## config.mk

```make
export PLATFORM = ihp-sg13g2
export DESIGN_NAME = digit_serial_addsub
export DESIGN_NICKNAME = d
export VERILOG_FILES = /design/src/rtl/addsub_pkg.sv /design/src/rtl/digit_adder.sv /design/src/rtl/digit_serial_addsub.sv
export SDC_FILE = /design/constraint.sdc
export NUM_CORES = 1
export LEC_CHECK = 0
export BUFFER_PORTS_ARGS = -buffer_cell sg13g2_buf_2
export CAP_MARGIN = 20
export CORE_ASPECT_RATIO = 0.6
export CORE_MARGIN = 25
export CORE_UTILIZATION = 35
export CTS_CLUSTER_SIZE = 6
export DETAILED_ROUTE_END_ITERATION = 16
export HOLD_SLACK_MARGIN = 0.03
export SETUP_SLACK_MARGIN = 0.4
export SLEW_MARGIN = 20
export SYNTH_ARGS = -nofsm -noshare
export SYNTH_HDL_FRONTEND = slang
export SYNTH_SLANG_ARGS = --single-unit
```

## constraint.sdc

```tcl
create_clock -name clk -period 1.3 [get_ports clk]
set_input_delay 0 -clock clk [delete_from_list [all_inputs] [get_ports clk]]
set_output_delay 0 -clock clk [all_outputs]
set_load 0.02 [all_outputs]
```

## src/rtl/addsub_pkg.sv

```systemverilog
// Shared types and helpers for the digit-serial adder/subtractor.
package addsub_pkg;

    typedef enum logic [1:0] {
        IDLE = 2'd0,
        RUN  = 2'd1,
        DONE = 2'd2
    } state_t;

    // Digit counter width; a single-digit configuration still keeps one bit.
    function automatic int unsigned cnt_width(input int unsigned ndig);
        return (ndig > 2) ? 32'($clog2(ndig)) : 32'd1;
    endfunction

endpackage

```

## src/rtl/digit_adder.sv

```systemverilog
// DIGIT-bit ripple-carry slice; also exposes the carry into its top bit for overflow.
module digit_adder #(
    parameter int unsigned DIGIT = 4
) (
    input  logic [DIGIT-1:0] x,
    input  logic [DIGIT-1:0] y,
    input  logic             ci,
    output logic [DIGIT-1:0] s,
    output logic             co,
    output logic             c_msb
);

    logic [DIGIT:0] c;

    always_comb begin
        c    = '0;
        s    = '0;
        c[0] = ci;
        for (int i = 0; i < int'(DIGIT); i++) begin
            s[i]   = x[i] ^ y[i] ^ c[i];
            c[i+1] = (x[i] & y[i]) | (c[i] & (x[i] ^ y[i]));
        end
    end

    assign co    = c[DIGIT];
    assign c_msb = c[DIGIT-1];

endmodule

```

## src/rtl/digit_serial_addsub.sv

```systemverilog
// Multi-cycle adder/subtractor: WIDTH-bit operands processed DIGIT bits per cycle, LSB first,
// with valid/ready handshakes on both sides.
module digit_serial_addsub
    import addsub_pkg::*;
#(
    parameter int unsigned WIDTH = 8,
    parameter int unsigned DIGIT = 4
) (
    input  logic             clk,
    input  logic             rst_n,
    input  logic             in_valid,
    output logic             in_ready,
    input  logic [WIDTH-1:0] a,
    input  logic [WIDTH-1:0] b,
    input  logic             cin,
    input  logic             sub,
    output logic             out_valid,
    input  logic             out_ready,
    output logic [WIDTH-1:0] sum,
    output logic             cout,
    output logic             ovf,
    output logic             busy
);

    localparam int unsigned NDIG = WIDTH / DIGIT;
    localparam int unsigned CW   = cnt_width(NDIG);

    if ((WIDTH % DIGIT) != 0) begin : g_bad_param
        $error("digit_serial_addsub: WIDTH must be a multiple of DIGIT");
    end

    state_t           state_q, state_d;
    logic [WIDTH-1:0] a_q, b_q, sum_q;
    logic             carry_q, cout_q, ovf_q;
    logic [CW-1:0]    cnt_q;

    logic             load_c, step_c, last_c;
    logic [DIGIT-1:0] s_c;
    logic             co_c, cmsb_c;

    assign last_c = (cnt_q == CW'(NDIG - 1));

    digit_adder #(.DIGIT(DIGIT)) u_slice (
        .x     (a_q[cnt_q*DIGIT +: DIGIT]),
        .y     (b_q[cnt_q*DIGIT +: DIGIT]),
        .ci    (carry_q),
        .s     (s_c),
        .co    (co_c),
        .c_msb (cmsb_c)
    );

    always_ff @(posedge clk or negedge rst_n) begin
        if (!rst_n) state_q <= IDLE;
        else        state_q <= state_d;
    end

    always_comb begin
        state_d = state_q;
        load_c  = 1'b0;
        step_c  = 1'b0;
        case (state_q)
            IDLE: begin
                if (in_valid) begin
                    load_c  = 1'b1;
                    state_d = RUN;
                end
            end
            RUN: begin
                step_c = 1'b1;
                if (last_c) state_d = DONE;
            end
            DONE: begin
                if (out_ready) state_d = IDLE;
            end
            default: state_d = IDLE;
        endcase
    end

    // Subtraction is a + ~b + ~cin, so B is stored inverted and the carry seeded with cin^sub.
    always_ff @(posedge clk or negedge rst_n) begin
        if (!rst_n) begin
            a_q     <= '0;
            b_q     <= '0;
            sum_q   <= '0;
            carry_q <= 1'b0;
            cout_q  <= 1'b0;
            ovf_q   <= 1'b0;
            cnt_q   <= '0;
        end else if (load_c) begin
            a_q     <= a;
            b_q     <= sub ? ~b : b;
            carry_q <= cin ^ sub;
            cnt_q   <= '0;
        end else if (step_c) begin
            sum_q[cnt_q*DIGIT +: DIGIT] <= s_c;
            carry_q                     <= co_c;
            if (last_c) begin
                cout_q <= co_c;
                ovf_q  <= co_c ^ cmsb_c;
                cnt_q  <= '0;
            end else begin
                cnt_q  <= cnt_q + CW'(1);
            end
        end
    end

    assign in_ready  = (state_q == IDLE);
    assign out_valid = (state_q == DONE);
    assign busy      = (state_q != IDLE);
    assign sum       = sum_q;
    assign cout      = cout_q;
    assign ovf       = ovf_q;

endmodule
```

## ihp-sg13g2_excerpts/config.mk

```make
# From ihp-sg13g2/config.mk (excerpt)
# A value set with ?= is a default, which the design's own settings replace.
export DONT_USE_CELLS += \
sg13g2_lgcp_1 \
sg13g2_sighold \
sg13g2_slgcp_1 \
sg13g2_dfrbp_2
export MIN_ROUTING_LAYER    ?= Metal2
export MAX_ROUTING_LAYER    ?= Metal5
```

## ihp-sg13g2_excerpts/tech.lef

```lef
# From ihp-sg13g2/lef/sg13g2_tech.lef (excerpt)
LAYER Metal1
  TYPE ROUTING ;
  DIRECTION HORIZONTAL ;
  PITCH 0.42 ;
  WIDTH 0.16 ;
END Metal1
LAYER Metal2
  TYPE ROUTING ;
  DIRECTION VERTICAL ;
  PITCH 0.48 ;
  WIDTH 0.20 ;
END Metal2
LAYER Metal3
  TYPE ROUTING ;
  DIRECTION HORIZONTAL ;
  PITCH 0.42 ;
  WIDTH 0.20 ;
END Metal3
LAYER Metal4
  TYPE ROUTING ;
  DIRECTION VERTICAL ;
  PITCH 0.48 ;
  WIDTH 0.20 ;
END Metal4
LAYER Metal5
  TYPE ROUTING ;
  DIRECTION HORIZONTAL ;
  PITCH 0.42 ;
  WIDTH 0.20 ;
END Metal5
# From ihp-sg13g2/lef/sg13g2_stdcell.lef (excerpt)
SITE CoreSite
  CLASS CORE ;
  SIZE 0.48 BY 3.78 ;
END CoreSite
```

## ihp-sg13g2_excerpts/setRC.tcl

```tcl
# From ihp-sg13g2/setRC.tcl (excerpt)
# kohm/um and pF/um, for estimates until the routed wires are extracted.
set_layer_rc -layer Metal2 -resistance 2.53519E-03 -capacitance 1.69121E-04
set_layer_rc -layer Metal3 -resistance 1.54329E-03 -capacitance 1.82832E-04
set_layer_rc -layer Metal4 -resistance 6.31424E-04 -capacitance 1.66454E-04
set_layer_rc -layer Metal5 -resistance 6.84051E-04 -capacitance 8.57431E-05
set_wire_rc -signal -resistance 2.07259E-03 -capacitance 1.73072E-04
set_wire_rc -clock -resistance 2.48603E-03 -capacitance 1.44812E-04
```

## ihp-sg13g2_excerpts/cells.lib

```liberty
/* Parts of the Liberty data used for synthesis and timing (excerpt, values as in the source).
   Cells: for some kinds of gate, the type with the most instances after synthesis of run 1. Some
   cells of the worst setup path after synthesis of run 1 are included. Some of that path's arcs
   have their delay table, with only the index points near the path's slews and loads. Of an arc's
   conditions, only those that set its delay on the path are kept. Other cells, attributes and
   tables are omitted. */
/* ihp-sg13g2/lib/sg13g2_stdcell_typ_1p20V_25C.lib */
library (sg13g2_stdcell_typ_1p20V_25C) {
  delay_model : table_lookup;
  capacitive_load_unit (1,pf);
  leakage_power_unit : "1pW";
  time_unit : "1ns";
  voltage_unit : "1V";
  input_threshold_pct_fall : 50;
  input_threshold_pct_rise : 50;
  nom_temperature : 25;
  nom_voltage : 1.2;
  output_threshold_pct_fall : 50;
  output_threshold_pct_rise : 50;
  slew_lower_threshold_pct_fall : 20;
  slew_lower_threshold_pct_rise : 20;
  slew_upper_threshold_pct_fall : 80;
  slew_upper_threshold_pct_rise : 80;
  operating_conditions (sg13g2_stdcell_typ_1p20V_25C) {
    process : 1;
    temperature : 25;
    voltage : 1.2;
  }
  lu_table_template (TIMING_DELAY_7x7ds1) {
    variable_1 : input_net_transition;
    variable_2 : total_output_net_capacitance;
  }
  cell (sg13g2_dfrbpq_1) {
    area : 48.9888;
    cell_leakage_power : 510.516;
    pin (Q) {
      direction : "output";
      function : "IQ";
      max_capacitance : 0.3;
    }
    pin (CLK) {
      direction : "input";
      capacitance : 0.00276968;
    }
    pin (D) {
      direction : "input";
      capacitance : 0.00141962;
    }
    pin (RESET_B) {
      direction : "input";
      capacitance : 0.00508666;
    }
    ff (IQ,IQN) {
      clear : "RESET_B'";
      clocked_on : "CLK";
      next_state : "D";
    }
  }
  cell (sg13g2_mux2_1) {
    area : 18.144;
    pin (X) {
      direction : "output";
      function : "(!S*A0)+(S*A1)";
      max_capacitance : 0.3;
      timing () {
        related_pin : "S";
        timing_sense : negative_unate;
        timing_type : combinational;
        when : "(A0 * !A1)";
        cell_fall (TIMING_DELAY_7x7ds1) {
          index_1 ("0.0186, 0.0966, 0.174");
          index_2 ("0.001, 0.0234");
          values ( \
            "0.138607, 0.204684", \
            "0.171992, 0.237997", \
            "0.193266, 0.259153" \
          );
        }
      }
    }
    pin (A0) {
      direction : "input";
      capacitance : 0.00278055;
    }
    pin (A1) {
      direction : "input";
      capacitance : 0.00288461;
    }
    pin (S) {
      direction : "input";
      capacitance : 0.00505031;
    }
  }
  cell (sg13g2_nand2_1) {
    area : 7.2576;
    cell_leakage_power : 81.2456;
    pin (Y) {
      direction : "output";
      function : "!(A*B)";
      max_capacitance : 0.3;
    }
    pin (A) {
      direction : "input";
      capacitance : 0.00288593;
    }
    pin (B) {
      direction : "input";
      capacitance : 0.00297812;
    }
  }
  cell (sg13g2_nand3b_1) {
    area : 12.7008;
    pin (Y) {
      direction : "output";
      function : "!(!A_N*B*C)";
      max_capacitance : 0.3;
      timing () {
        related_pin : "C";
        timing_sense : negative_unate;
        timing_type : combinational;
        cell_rise (TIMING_DELAY_7x7ds1) {
          index_1 ("0.0966, 0.174");
          index_2 ("0.001, 0.0234");
          values ( \
            "0.0621269, 0.139847", \
            "0.0798479, 0.175476" \
          );
        }
      }
    }
    pin (A_N) {
      direction : "input";
      capacitance : 0.00222256;
    }
    pin (B) {
      direction : "input";
      capacitance : 0.00297309;
    }
    pin (C) {
      direction : "input";
      capacitance : 0.00298984;
    }
  }
  cell (sg13g2_nor3_2) {
    area : 16.3296;
    pin (Y) {
      direction : "output";
      function : "!(A+B+C)";
      max_capacitance : 0.6;
      timing () {
        related_pin : "A";
        timing_sense : negative_unate;
        timing_type : combinational;
        cell_rise (TIMING_DELAY_7x7ds1) {
          index_1 ("0.0186, 0.0966, 0.174");
          index_2 ("0.001, 0.0468");
          values ( \
            "0.0698204, 0.274513", \
            "0.0948904, 0.301871", \
            "0.109775, 0.323608" \
          );
        }
      }
    }
    pin (A) {
      direction : "input";
      capacitance : 0.00575969;
    }
    pin (B) {
      direction : "input";
      capacitance : 0.0057518;
    }
    pin (C) {
      direction : "input";
      capacitance : 0.00557185;
    }
  }
  cell (sg13g2_o21ai_1) {
    area : 9.072;
    cell_leakage_power : 126.64;
    pin (Y) {
      direction : "output";
      function : "!((A1+A2)*B1)";
      max_capacitance : 0.3;
      timing () {
        related_pin : "A2";
        timing_sense : negative_unate;
        timing_type : combinational;
        cell_rise (TIMING_DELAY_7x7ds1) {
          index_1 ("0.0186, 0.0966");
          index_2 ("0.001, 0.0234");
          values ( \
            "0.0584838, 0.216364", \
            "0.0878974, 0.251992" \
          );
        }
      }
    }
    pin (A1) {
      direction : "input";
      capacitance : 0.00337155;
    }
    pin (A2) {
      direction : "input";
      capacitance : 0.0033406;
    }
    pin (B1) {
      direction : "input";
      capacitance : 0.00320963;
    }
  }
  cell (sg13g2_xnor2_1) {
    area : 14.5152;
    cell_leakage_power : 194.767;
    pin (Y) {
      direction : "output";
      function : "!(A^B)";
      max_capacitance : 0.3;
    }
    pin (A) {
      direction : "input";
      capacitance : 0.00562179;
    }
    pin (B) {
      direction : "input";
      capacitance : 0.00508831;
    }
  }
}
```

# Yosys cells after proc, flatten, opt, wreduce, memory -nomap -nowiden
# Index checks and enable logic that the tools add are counted.
# word_totals
regBits	30
latch_bits	0
ramBits	0
romBits	0
in_bits	22
elab_cells	63
memories	0
# op_classes
n_addsub	2
mul	0
n_div	0
order_cmp	0
n_eq_ne	5
shift	4
mux	14
n_bitwise	24
n_reduce_logical	6
# ops
operator	count
negation 3 -> 34 bit	1
variable shift 4 x 34 -> 8 bit, first input constant	1
variable part select 4 x 34 -> 8 bit	1
variable part select 8 x 4 -> 4 bit	2
XOR 1 bit	10
AND 1 bit	8
bitwise mux 8 bit	1
two-way mux 1 bit	8
two-way mux 8 bit	1
inverter 8 bit	1
two-way mux 2 bit	3
case mux 2 bit (3 select lines)	1
AND reduction 3 bit	2
!= test 2 bit, second input constant	2
OR 1 bit	4
nonzero test 2 bit	2
== test 2 x 1 -> 1 bit, second input constant	1
== test 2 bit, second input constant	1
logical NOT 2 bit	1
!= test 2 x 1 -> 1 bit, second input constant	1
AND reduction 2 bit	1
adder 1 bit, second input constant	1
inverter 1 bit	1

# Longest topological paths before layout
# Gate-level depths: netlist of run 1.
# depth
word_depth	12
ltp_mapped	7
mapped_depth_nobuf	6

# Hierarchy
# Synthesis of run 1 repeated with hierarchy kept, for this count alone.
# hier_totals
cells_unflattened	124
hier_area_um2	2788.7
# by_module_without_submodules
module	instances	cells_per_inst	area_each_um2	seq_area_each_um2
digit_serial_addsub	1	97	2498.4	1469.7
digit_adder	1	27	290.3	0.0

# Worst setup path before layout of run 1
# No wires, ideal clock.
# synth_timing
kind	register to register
start	reg cnt_q
end	reg ovf_q (netlist: ovf)
arrival_ns	0.953
required_time_ns	1.172
slack_ns	0.219
stages_incl_launch_ff	8
cell_sequence	dfrbpq_1 > buf_8 > nand3_1 > nand3b_1 > nor3_2 > nor3_2 > mux2_1 > o21ai_1
# synth_between
elab_chain_cells	11
word_cells_on_any_way	20
classes_between	shift: 2; bitwise: 17; reduce/logical: 1
# synth_lines
item	line_no	rtl
start, declared	digit_serial_addsub.sv:35	logic [CW-1:0] cnt_q;
start signal, assigned	digit_serial_addsub.sv:102	cnt_q <= cnt_q + CW'(1);
variable part select 8 x 4 -> 4 bit, on equally long branches	digit_serial_addsub.sv:44, digit_serial_addsub.sv:45	
XOR 1 bit	digit_adder.sv:21	c[i+1] = (x[i] & y[i]) | (c[i] & (x[i] ^ y[i]));
AND 1 bit	digit_adder.sv:21	
OR 1 bit	digit_adder.sv:21	
AND 1 bit	digit_adder.sv:21	
OR 1 bit	digit_adder.sv:21	
AND 1 bit	digit_adder.sv:21	
OR 1 bit	digit_adder.sv:21	
AND 1 bit	digit_adder.sv:21	
OR 1 bit	digit_adder.sv:21	
XOR 1 bit	digit_serial_addsub.sv:99	ovf_q <= co_c ^ cmsb_c;
end signal, assigned	digit_serial_addsub.sv:99	
end, declared	digit_serial_addsub.sv:34	logic carry_q, cout_q, ovf_q;
# Parallel ways exist; a longest one is shown, timed or not.
# A chain may end at the register's enable or synchronous reset.

# Final worst setup path of run 1
# layout_timing
start	reg cnt_q
end	reg cout_q (netlist: cout)
# layout_between
elab_chain_cells	10
word_cells_on_any_way	19
classes_between	shift: 2; bitwise: 16; reduce/logical: 1
# layout_lines
item	line_no	rtl
variable part select 8 x 4 -> 4 bit, on equally long branches	digit_serial_addsub.sv:44, digit_serial_addsub.sv:45	
XOR 1 bit	digit_adder.sv:21	
AND 1 bit	digit_adder.sv:21	
OR 1 bit	digit_adder.sv:21	
AND 1 bit	digit_adder.sv:21	
OR 1 bit	digit_adder.sv:21	
AND 1 bit	digit_adder.sv:21	
OR 1 bit	digit_adder.sv:21	
AND 1 bit	digit_adder.sv:21	
OR 1 bit	digit_adder.sv:21	
end signal, assigned	digit_serial_addsub.sv:98	cout_q <= co_c;
end, declared	digit_serial_addsub.sv:34	
# Parallel ways exist; a longest one is shown, timed or not.

# Use of the excerpt's cells after synthesis of run 1
# synth_cells_by_type
lib_cell	count	area_um2
dfrbpq_1	30	1469.7
nand2_1	20	145.2
o21ai_1	17	154.2
xnor2_1	15	217.7
mux2_1	14	254.0
nor3_2	3	49.0
nand3b_1	3	38.1
other types (17)	50	486.3
all cells	152	2814.1

# Worst setup path after synthesis of run 1, arc by arc
# No wires, ideal clock.
# synth_launch
kind	register to register
launch_clk_at_ns	0.0000
# synth_path_arcs
lib_cell	arc	edges	input_transition_ns	load_cap_pF	cell_delay_ns	t_out_ns
dfrbpq_1	CLK to Q	rise to rise	0.0000	0.0244	0.2153	0.2153
buf_8	A to X	rise to rise	0.1073	0.0385	0.1120	0.3274
nand3_1	A to Y	rise to fall	0.0362	0.0086	0.0968	0.4242
nand3b_1	C to Y	fall to rise	0.0973	0.0057	0.0788	0.5030
nor3_2	C to Y	rise to fall	0.0585	0.0058	0.0398	0.5428
nor3_2	A to Y	fall to rise	0.0458	0.0170	0.1503	0.6931
mux2_1	S to X	rise to fall	0.1447	0.0032	0.1916	0.8846
o21ai_1	A2 to Y	fall to rise	0.0362	0.0014	0.0680	0.9527
# synth_path_end
arrival_ns	0.9527
required_time_ns	1.1720
slack_ns	0.2193

==> results of run 1 <==
## power groups by stage
stage / logic [uW] / registers, uW / clock network (uW)
3_3_place_gp: 1740 / 2130 / 0
2_1_floorplan: 1290 / 2150 / 0
6_report: 2090 / 2130 / 531
3_5_place_dp: 1780 / 2140 / 0
5_1_grt: 2330 / 2180 / 587
4_1_cts: 1980 / 2130 / 543
## layout by cell type, fill, tap and decap left out, types with 6 or more instances in the layout
cell	instances
inv_1	6
buf_1	31
xnor2_1	15
buf_2	39
mux2_1	13
dfrbpq_1	27
nor2_1	7
dlygate4sd3_1	18
buf_4	11
nand2_1	18
o21ai_1	17
## critical path, delay by kind of cell, from the launching register on
family,cells,cell delay (ps)
DFF,1,230
and+or+nand+nor,4,400
AOI/OAI and AO/OA,1,40
buffers and inverters,2,150
muxes,1,220
## registers in the layout (all words and copies together) (netlist names)
| name | cells |
|---|---|
| a_q | 8 |
| b_q | 8 |
| sum | 8 |
| state_q | 2 |
| carry_q | 1 |
| cnt_q | 1 |
| cout | 1 |
| ovf | 1 |
## how the worst max path moves through the flow
stage	cells past startpoint	start	slack (ps)	to
3_3_place_gp	7	cnt_q	140	ovf
4_1_cts	8	cnt_q	160	cout
5_1_grt	8	cnt_q	40	cout
2_1_floorplan	7	cnt_q	270	ovf
3_5_place_dp	7	cnt_q	80	ovf
6_report	8	cnt_q	140	cout
## through the flow
| step | setup WS [ps] | util, % | hold WS, ps | instances |
|---|---|---|---|---|
| 2_1_floorplan | 267 | - | 97.0 | 152 |
| 3_3_place_gp | 136 | 43.1 | 193 | 193 |
| 3_5_place_dp | 83.9 | 43.1 | 195 | 193 |
| 4_1_cts | 157 | 51.2 | 69.9 | 237 |
| 5_1_grt | 39.8 | 52.6 | 76.2 | 249 |
| 6_report | 137 | 52.6 | 90.5 | 249 |
## routing by layer
layer	part of all wire, %	vias to the layer above
Metal1	-	729
Metal2	48	593
Metal3	50	16
Metal4	1.7	0
Metal5	0	-
## logic make-up after synthesis
group	synth area share, %
compound gates	9.03
xor+xnor	9.80
buf+inv	3.03
flops	52.2
mux	10.4
simple gates	15.5
## timing repair
item,4_1_cts,5_1_grt
hold buffers,18,0
endpoints found under the hold margin,20,0
gates resized for setup,10,7
endpoints found under the setup margin,25,25
pin swaps,6,12
setup buffers,11,12
## area by class of cell
type / count / area (um^2)
clock buffers: 13 / 160
flip-flops and latches: 30 / 1480
inverters: 4 / 21.8
fillers: 423 / 3510
repair buffers: 88 / 920
clock inverters: 2 / 10.9
multi-input cells: 112 / 1310
==> impl_results.md, run 1 <==
- Share of layout cells above drive strength 1: 28.9%
- Critical Path AT: 1260 ps
- Skew final: 6.93 ps
- Fin. max-slew vios: 0
- Routing usage on Metal4: 0%
- Wire length on Metal4: 101 um
- Peak supply drop: 0.0106 V
- Cts bufs inserted: 9
- Overall Global Routing Usage: 4.27%
- Clock sink total: 30
- Number of global-route vias before repair: 1,439
- CTS Buffer Depth: 2
- Remaining Overflow, GRT: 0
- Global route hottest layer: Metal2
- Die Width: 166 um
- CTS tree: done
- Nets@finish: 267
- Port bufs: 34
- PwrDens: 1220 mW/mm^2
- Via density: 5.37
- Routed Antenna Nets: 0
- RSZ-0062 raised after global routing: yes
- Clk slew on worst S/H paths: 40 ps
- Initial antenna violation count: 0
- Worst Setup Path Type: reg -> reg
- CP startpoint kind: register
- Worst Hold End: cnt_q
- Status: finished clean
- Part of the power in registers: 44.7%
- Total die area: 0.0198 mm^2
- Core Footprint: 0.00740 mm^2
- Net Sw Power: 1480 uW
- Slowest cell delay on critical path: 230 ps
- GR Util Metal2: 9.42%
- CP max-delay cell: dfrbpq_2
- Rows: 17
- Synthesized flop and latch total: 30
- DRC Markers: 0
- Leakage: 0.246 uW
- Seq/Total Area, Yosys: 52.2%
- Chip Height: 119 um
- Commonest cells post-synth: dfrbpq_1 (30), nand2_1 (20), o21ai_1 (17)
- Switching share of power: 31.1%
- Well tap count: 0
- Reg2Reg Capture Point: cout
- Metal3 routed WL: 3.00 mm
- Cell with the most instances after synthesis: dfrbpq_1
- Cell Area, Synth: 0.00281 mm^2
- R2R cell count: 8
- First-pass GRT wire length: 9.21 mm
- Gpl congestion: 0.507
- Finish-stage setup viols: 0
- Fmax: 860 MHz
- RR Startpoint: cnt_q
- Metal2 wire length: 2.84 mm
- Pin count of the biggest net entering global routing: 9
- Crit path max fanout: 7
- Total wire length: 5.94 mm
- Worst-Margin Slew: 222 ps
- Hold_sp: in_valid
- Mapped Cells: 152
- Min cycle time layout: 1160 ps
- Top FF cell, synth: dfrbpq_1
- Power Total: 4750 uW
- Yosys warns: 1
- Synthesized Nets: 174
- Combinational cell fraction of total power: 44.1%
- Area grow syn2layout: 38.4%
- Hold path cells: 3
- Post-route cell area: 0.00389 mm^2
- Vias: 1,338
- Clock group share of total power: 11.2%
- Worst R2R Setup Slack: 140 ps
- Ant diodes: 0
- Critical path capture point type: register
- Root Driver: buf_4
- HPWL after DPL: 4.29 mm
- DRT Pass-1 Iters: 4
- Power Internal: 3270 uW
- Yosys top cell by area: dfrbpq_1
- Top Ports: 35
- Worst-path cell chain: mux2_2 > nand3b_1 > nor3_2 > nor3_2 > buf_1 > buf_1 > o21ai_1 > nand3_1
- Slew Limit Headroom: 91.1%
- Initial core utilization: 38.0%
- Final Hold Fails: 0
- WL/cell: 23.9 um
- Worst EP required: 1400 ps
- Syn avg cell area: 18.5 um^2
- Synth cell types: 24
- Setup TNS: 0 ps
- Clk Latency, worst-skew pair: 220 ps
- Cell Area, Placed: 0.00319 mm^2
- Max-fanout violation count: 0
- # H-tree levels: 3
- Top post-synthesis cells by area: dfrbpq_1 (52%), mux2_1 (9.0%), xnor2_1 (7.7%)
- Initial drt markers: 50
- # Max-Cap Violations: 0
- Worst Hold Class: in -> reg
- Crit share post-route: 89.5%
- Yosys top cell area share: 52.2%
- Metal3 GRT Util: 7.83%
(Power assumes the default switching activity.)
==> inputs of run 2 (changes only) <==
--- a/config.mk
+++ b/config.mk
@@ -7,7 +7,6 @@
 export LEC_CHECK = 0
 export BUFFER_PORTS_ARGS = -buffer_cell sg13g2_buf_2
 export CAP_MARGIN = 20
-export CORE_ASPECT_RATIO = 0.6
 export CORE_MARGIN = 25
 export CORE_UTILIZATION = 35
 export CTS_CLUSTER_SIZE = 6
==> impl_results.md, run 2 (same netlist as run 1, synthesis figures left out) <==
- Status: finished clean
- Total die area: 0.0195 mm^2
- Initial core utilization: 36.5%
- Initial drt markers: 70
- Overall Global Routing Usage: 3.81%
- Setup TNS: 0 ps
- Worst-Margin Slew: 236 ps
- WL/cell: 21.3 um
- Critical Path AT: 1170 ps
- Final setup margin: 219 ps
- Gpl congestion: 0.505
- Nets@finish: 255
- Slowest cell delay on critical path: 220 ps
- Post-place setup slack: 178 ps
- Worst R2R Setup Slack: 220 ps
- Hold_sp: cin
- RSZ-0062 raised after global routing: yes
- # H-tree levels: 3
- # Max-Cap Violations: 0
- Cts bufs inserted: 9
- Fin. max-slew vios: 0
- Critical path capture point type: register
- PwrDens: 1190 mW/mm^2
- CTS Buffer Depth: 2
- Pin count of the biggest net entering global routing: 9
- CTS tree: done
- Worst Setup Path Type: reg -> reg
- DRT Pass-1 Iters: 4
- Clock sink total: 30
- Cell Area, Placed: 0.00319 mm^2
- Vias: 1,256
- Fin util: 48.8%
- Rows: 23
- Fmax: 925 MHz
- Fin Hold WS: 169 ps
- Worst-path cell chain: buf_2 > nor3_2 > buf_2 > nor3_1 > o21ai_1 > xnor2_1 > o21ai_1
- RR Startpoint: cnt_q
- Crit path max fanout: 8
- Chip Height: 140 um
- Finish-stage setup viols: 0
- Max-fanout violation count: 0
- Slew Limit Headroom: 90.6%
- Worst Hold Class: in -> reg
- Min cycle time layout: 1080 ps
- Clk Latency, worst-skew pair: 220 ps
- Skew final: 5.05 ps
- DRC Markers: 0
- Peak supply drop: 0.00820 V
- Initial antenna violation count: 0
- Die Width: 140 um
- CP bufs+invs: 2
- Total wire length: 5.08 mm
- Routed Antenna Nets: 0
- Area grow syn2layout: 33.8%
- Ant diodes: 0
- Crit share post-route: 83.1%
- Port bufs: 34
- Share of layout cells above drive strength 1: 27.7%
- Clk slew on worst S/H paths: 40 ps
- Number of global-route vias before repair: 1,330
- CP max-delay cell: dfrbpq_2
- Root Driver: buf_4
- Remaining Overflow, GRT: 0
- Post-route cell area: 0.00376 mm^2
- First-pass GRT wire length: 8.16 mm
- Most common cell after layout, fill and taps aside: buf_2
- HPWL after DPL: 3.80 mm
- Top Ports: 35
- Most frequent cells in the layout: buf_2 (40), dfrbpq_1 (26), buf_1 (22)
- Worst setup path startpoint: cnt_q
- Fillers: 446
- Final Hold Fails: 0
- Well tap count: 0
- CP startpoint kind: register
- Crit path max-delay family: buffers and inverters
- Worst EP required: 1390 ps
- Leakage: 0.273 uW
- Core Footprint: 0.00772 mm^2
- Via density: 5.28
run 2: per-layer routing:
layer   GRT usage [%]  vias up  part of all wire (%)  wire (um)
Metal5              0        -                     0          0
Metal2           9.62      540                    53       2720
Metal1              -      702                     -          -
Metal4              0        0                   1.5         75
Metal3           6.02       14                    45       2290
run 2: worst paths after layout:
| check | end | cells after the start |
|---|---|---|
| max | sum[6] | 7 |
| min | carry_q | 5 |
| max reg2reg | sum[6] | 7 |
| min reg2reg | sum[5] | 2 |
| max in group asynchronous | sum[4] | 3 |
| min in group asynchronous | b_q[1] | 2 |
run 2: per-stage QoR:
step / total power [uW] / instances
floorplan: 3440 / 152
global placement: 3830 / 194
detailed placement: 3860 / 194
CTS: 4490 / 234
global route: 4840 / 238
finish: 4490 / 238
run 2: layout make-up:
cell class                 count  area, um^2  area share [%]
timing repair buffer          76         797            21.2
multi-input combinational    112        1290            34.3
clock inverter                 2        10.9           0.289
inverter                       4        21.8           0.578
clock buffer                  14         167            4.43
sequential                    30        1480            39.2
run 2: worst min-delay path: cells and delay by family:
family,cells,cell delay (ps)
XOR/XNOR,1,80
AO/OA/AOI/OAI,2,140
AND/OR/NAND/NOR,1,70
buffers and inverters,1,50
run 2: what timing repair did:
action	CTS	global route
setup endpoints to repair	25	27
hold endpoints to repair	21	0
pin swaps	2	8
gates resized for setup	3	6
hold buffers	19	0
cloned	0	0
setup buffers	5	4
run 2: where the power goes:
group	total [uW]	switching (uW)	internal (uW)
sequential	2120	217	1900
combinational	1840	890	955
clock	528	228	300
==> inputs of run 3 (changes only) <==
==> constraint.sdc (replaced) <==
create_clock -name clk -period 0.9 [get_ports clk]
set_input_delay 0 -clock clk [delete_from_list [all_inputs] [get_ports clk]]
set_output_delay 0 -clock clk [all_outputs]
set_load 0.02 [all_outputs]
==> impl_results.md, run 3 (same netlist as run 1, synthesis figures left out) <==
- Status: complete, but fails checks
- Failing checks: hold timing, setup timing
- Metal2 wire length: 3.07 mm
- Slowest cell delay on critical path: 220 ps
- Share of layout cells above drive strength 1: 38.1%
- Pin count of the biggest net entering global routing: 9
- Critical path capture point type: register
- Reg area: 0.00150 mm^2
- Die Width: 140 um
- HPWL after DPL: 4.10 mm
- Total wire length: 5.65 mm
- Rows: 23
- Worst-Margin Slew: 224 ps
- Clk slew on worst S/H paths: 40 ps
- Via density: 5.00
- Ant diodes: 0
- CP startpoint kind: register
- Nets@finish: 282
- Number of global-route vias before repair: 1,441
- Max-fanout violation count: 0
- Vias: 1,324
- Routed Antenna Nets: 0
- Power Total: 7860 uW
- Reg2Reg Capture Point: ovf
- CTS Hold Bufs: 10
- Hold_sp: b[2]
- R2R cell count: 6
- Crit path max-delay family: multiplexers
- Initial core utilization: 36.5%
- Critical Path AT: 1200 ps
- Fin Hold WS: -13.6 ps
- First-pass GRT wire length: 8.83 mm
- Final setup margin: -199 ps
- Fillers: 417
- Worst R2R Setup Slack: -200 ps
- RR Startpoint: cnt_q
- Top Ports: 35
- Area taken by multi-input logic gates: 0.00132 mm^2
- Skew final: 7.25 ps
- Post-place setup slack: -188 ps
- Crit share post-route: 122%
- PwrDens: 1800 mW/mm^2
- Leakage: 0.247 uW
- Overall Global Routing Usage: 4.13%
- Hold path cells: 3
- Area grow syn2layout: 55.1%
- Post-route cell area: 0.00437 mm^2
- Worst-path cell chain: mux2_2 > or2_1 > a21oi_2 > nor3_2 > mux2_1 > o21ai_1
- Metal3 routed WL: 2.52 mm
- Worst EP required: 1000 ps
- Gpl congestion: 0.509
- Initial drt markers: 59
- Most common cell after layout, fill and taps aside: buf_1
- Slew Limit Headroom: 91.1%
- Crit path max fanout: 7
- # Max-Cap Violations: 0
- DRT Pass-1 Iters: 4
- Clock sink total: 30
- Min cycle time layout: 1100 ps
- RSZ-0062 raised after global routing: yes
- Core Footprint: 0.00772 mm^2
- Worst Hold End: b_q[2]
- Fin. max-slew vios: 0
- Cts bufs inserted: 9
- Fin util: 56.5%
- Cell Area, Placed: 0.00346 mm^2
- Finish-stage setup viols: 11
- Remaining Overflow, GRT: 0
- CP max-delay cell: dfrbpq_2
- CTS Buffer Depth: 2
- Worst Setup Path Type: reg -> reg
- DRC Markers: 0
- Root Driver: buf_4
- Peak supply drop: 0.0117 V
- Wire length on Metal4: 58 um
- WL/cell: 21.3 um
- Well tap count: 0
- Worst Hold Class: in -> reg
- Port bufs: 34
- Total die area: 0.0195 mm^2
- Initial antenna violation count: 0
- # H-tree levels: 3
- Clk Latency, worst-skew pair: 220 ps
- Fmax: 910 MHz
- Chip Height: 140 um
- Final Hold Fails: 8
- Most frequent cells in the layout: buf_1 (48), buf_2 (27), dfrbpq_2 (18)
- CP bufs+invs: 0
- CTS tree: done
## run 3: worst max path at each step
stage / cells past startpoint / from / endpoint
2_1_floorplan: 7 / cnt_q / ovf
6_report: 6 / cnt_q / ovf
5_1_grt: 6 / a_q[6] / ovf
3_3_place_gp: 6 / a_q[2] / ovf
3_5_place_dp: 6 / cnt_q / ovf
4_1_cts: 6 / cnt_q / ovf
## run 3: repair_timing
item,CTS,global route
pin swaps,10,5
endpoints found under the hold margin,21,8
setup buffers,14,4
gates resized for setup,41,9
gates cloned,0,0
setup endpoints to repair,43,43
## run 3: cell type report
class / count / share of cell area, %
repair buffers: 103 / 30.5
clock inverters: 2 / 0.249
clock buffers: 14 / 3.82
inverters: 4 / 0.665
flip-flops and latches: 30 / 34.4
multi-input cells: 112 / 30.3
## run 3: worst register-to-register path: cells and delay by family (launching register included)
kind               cells  stage delay (ps)
muxes                  2              360
AOI/OAI and AO/OA      2              150
DFF                    1              220
and+or+nand+nor        2              250
## run 3: routing by layer
| layer | up-vias | share of wire (%) | global-route usage (%) |
|---|---|---|---|
| Metal5 | - | 0 | 0 |
| Metal4 | 0 | 1.0 | 0 |
| Metal3 | 12 | 45 | 6.85 |
| Metal2 | 555 | 54 | 10.0 |
| Metal1 | 757 | - | - |
## run 3: report_power, final
part | internal [uW] | switching [uW] | total, uW
registers | 2800 | 315 | 3120
clock network | 434 | 351 | 785
logic | 2350 | 1600 | 3960
total | 5590 | 2270 | 7860
## run 3: metrics by stage
step	cells	TNS (ps)
2_1_floorplan	152	-408
3_3_place_gp	221	-1210
3_5_place_dp	221	-1550
4_1_cts	261	-1590
5_1_grt	265	-2480
6_report	265	-1520
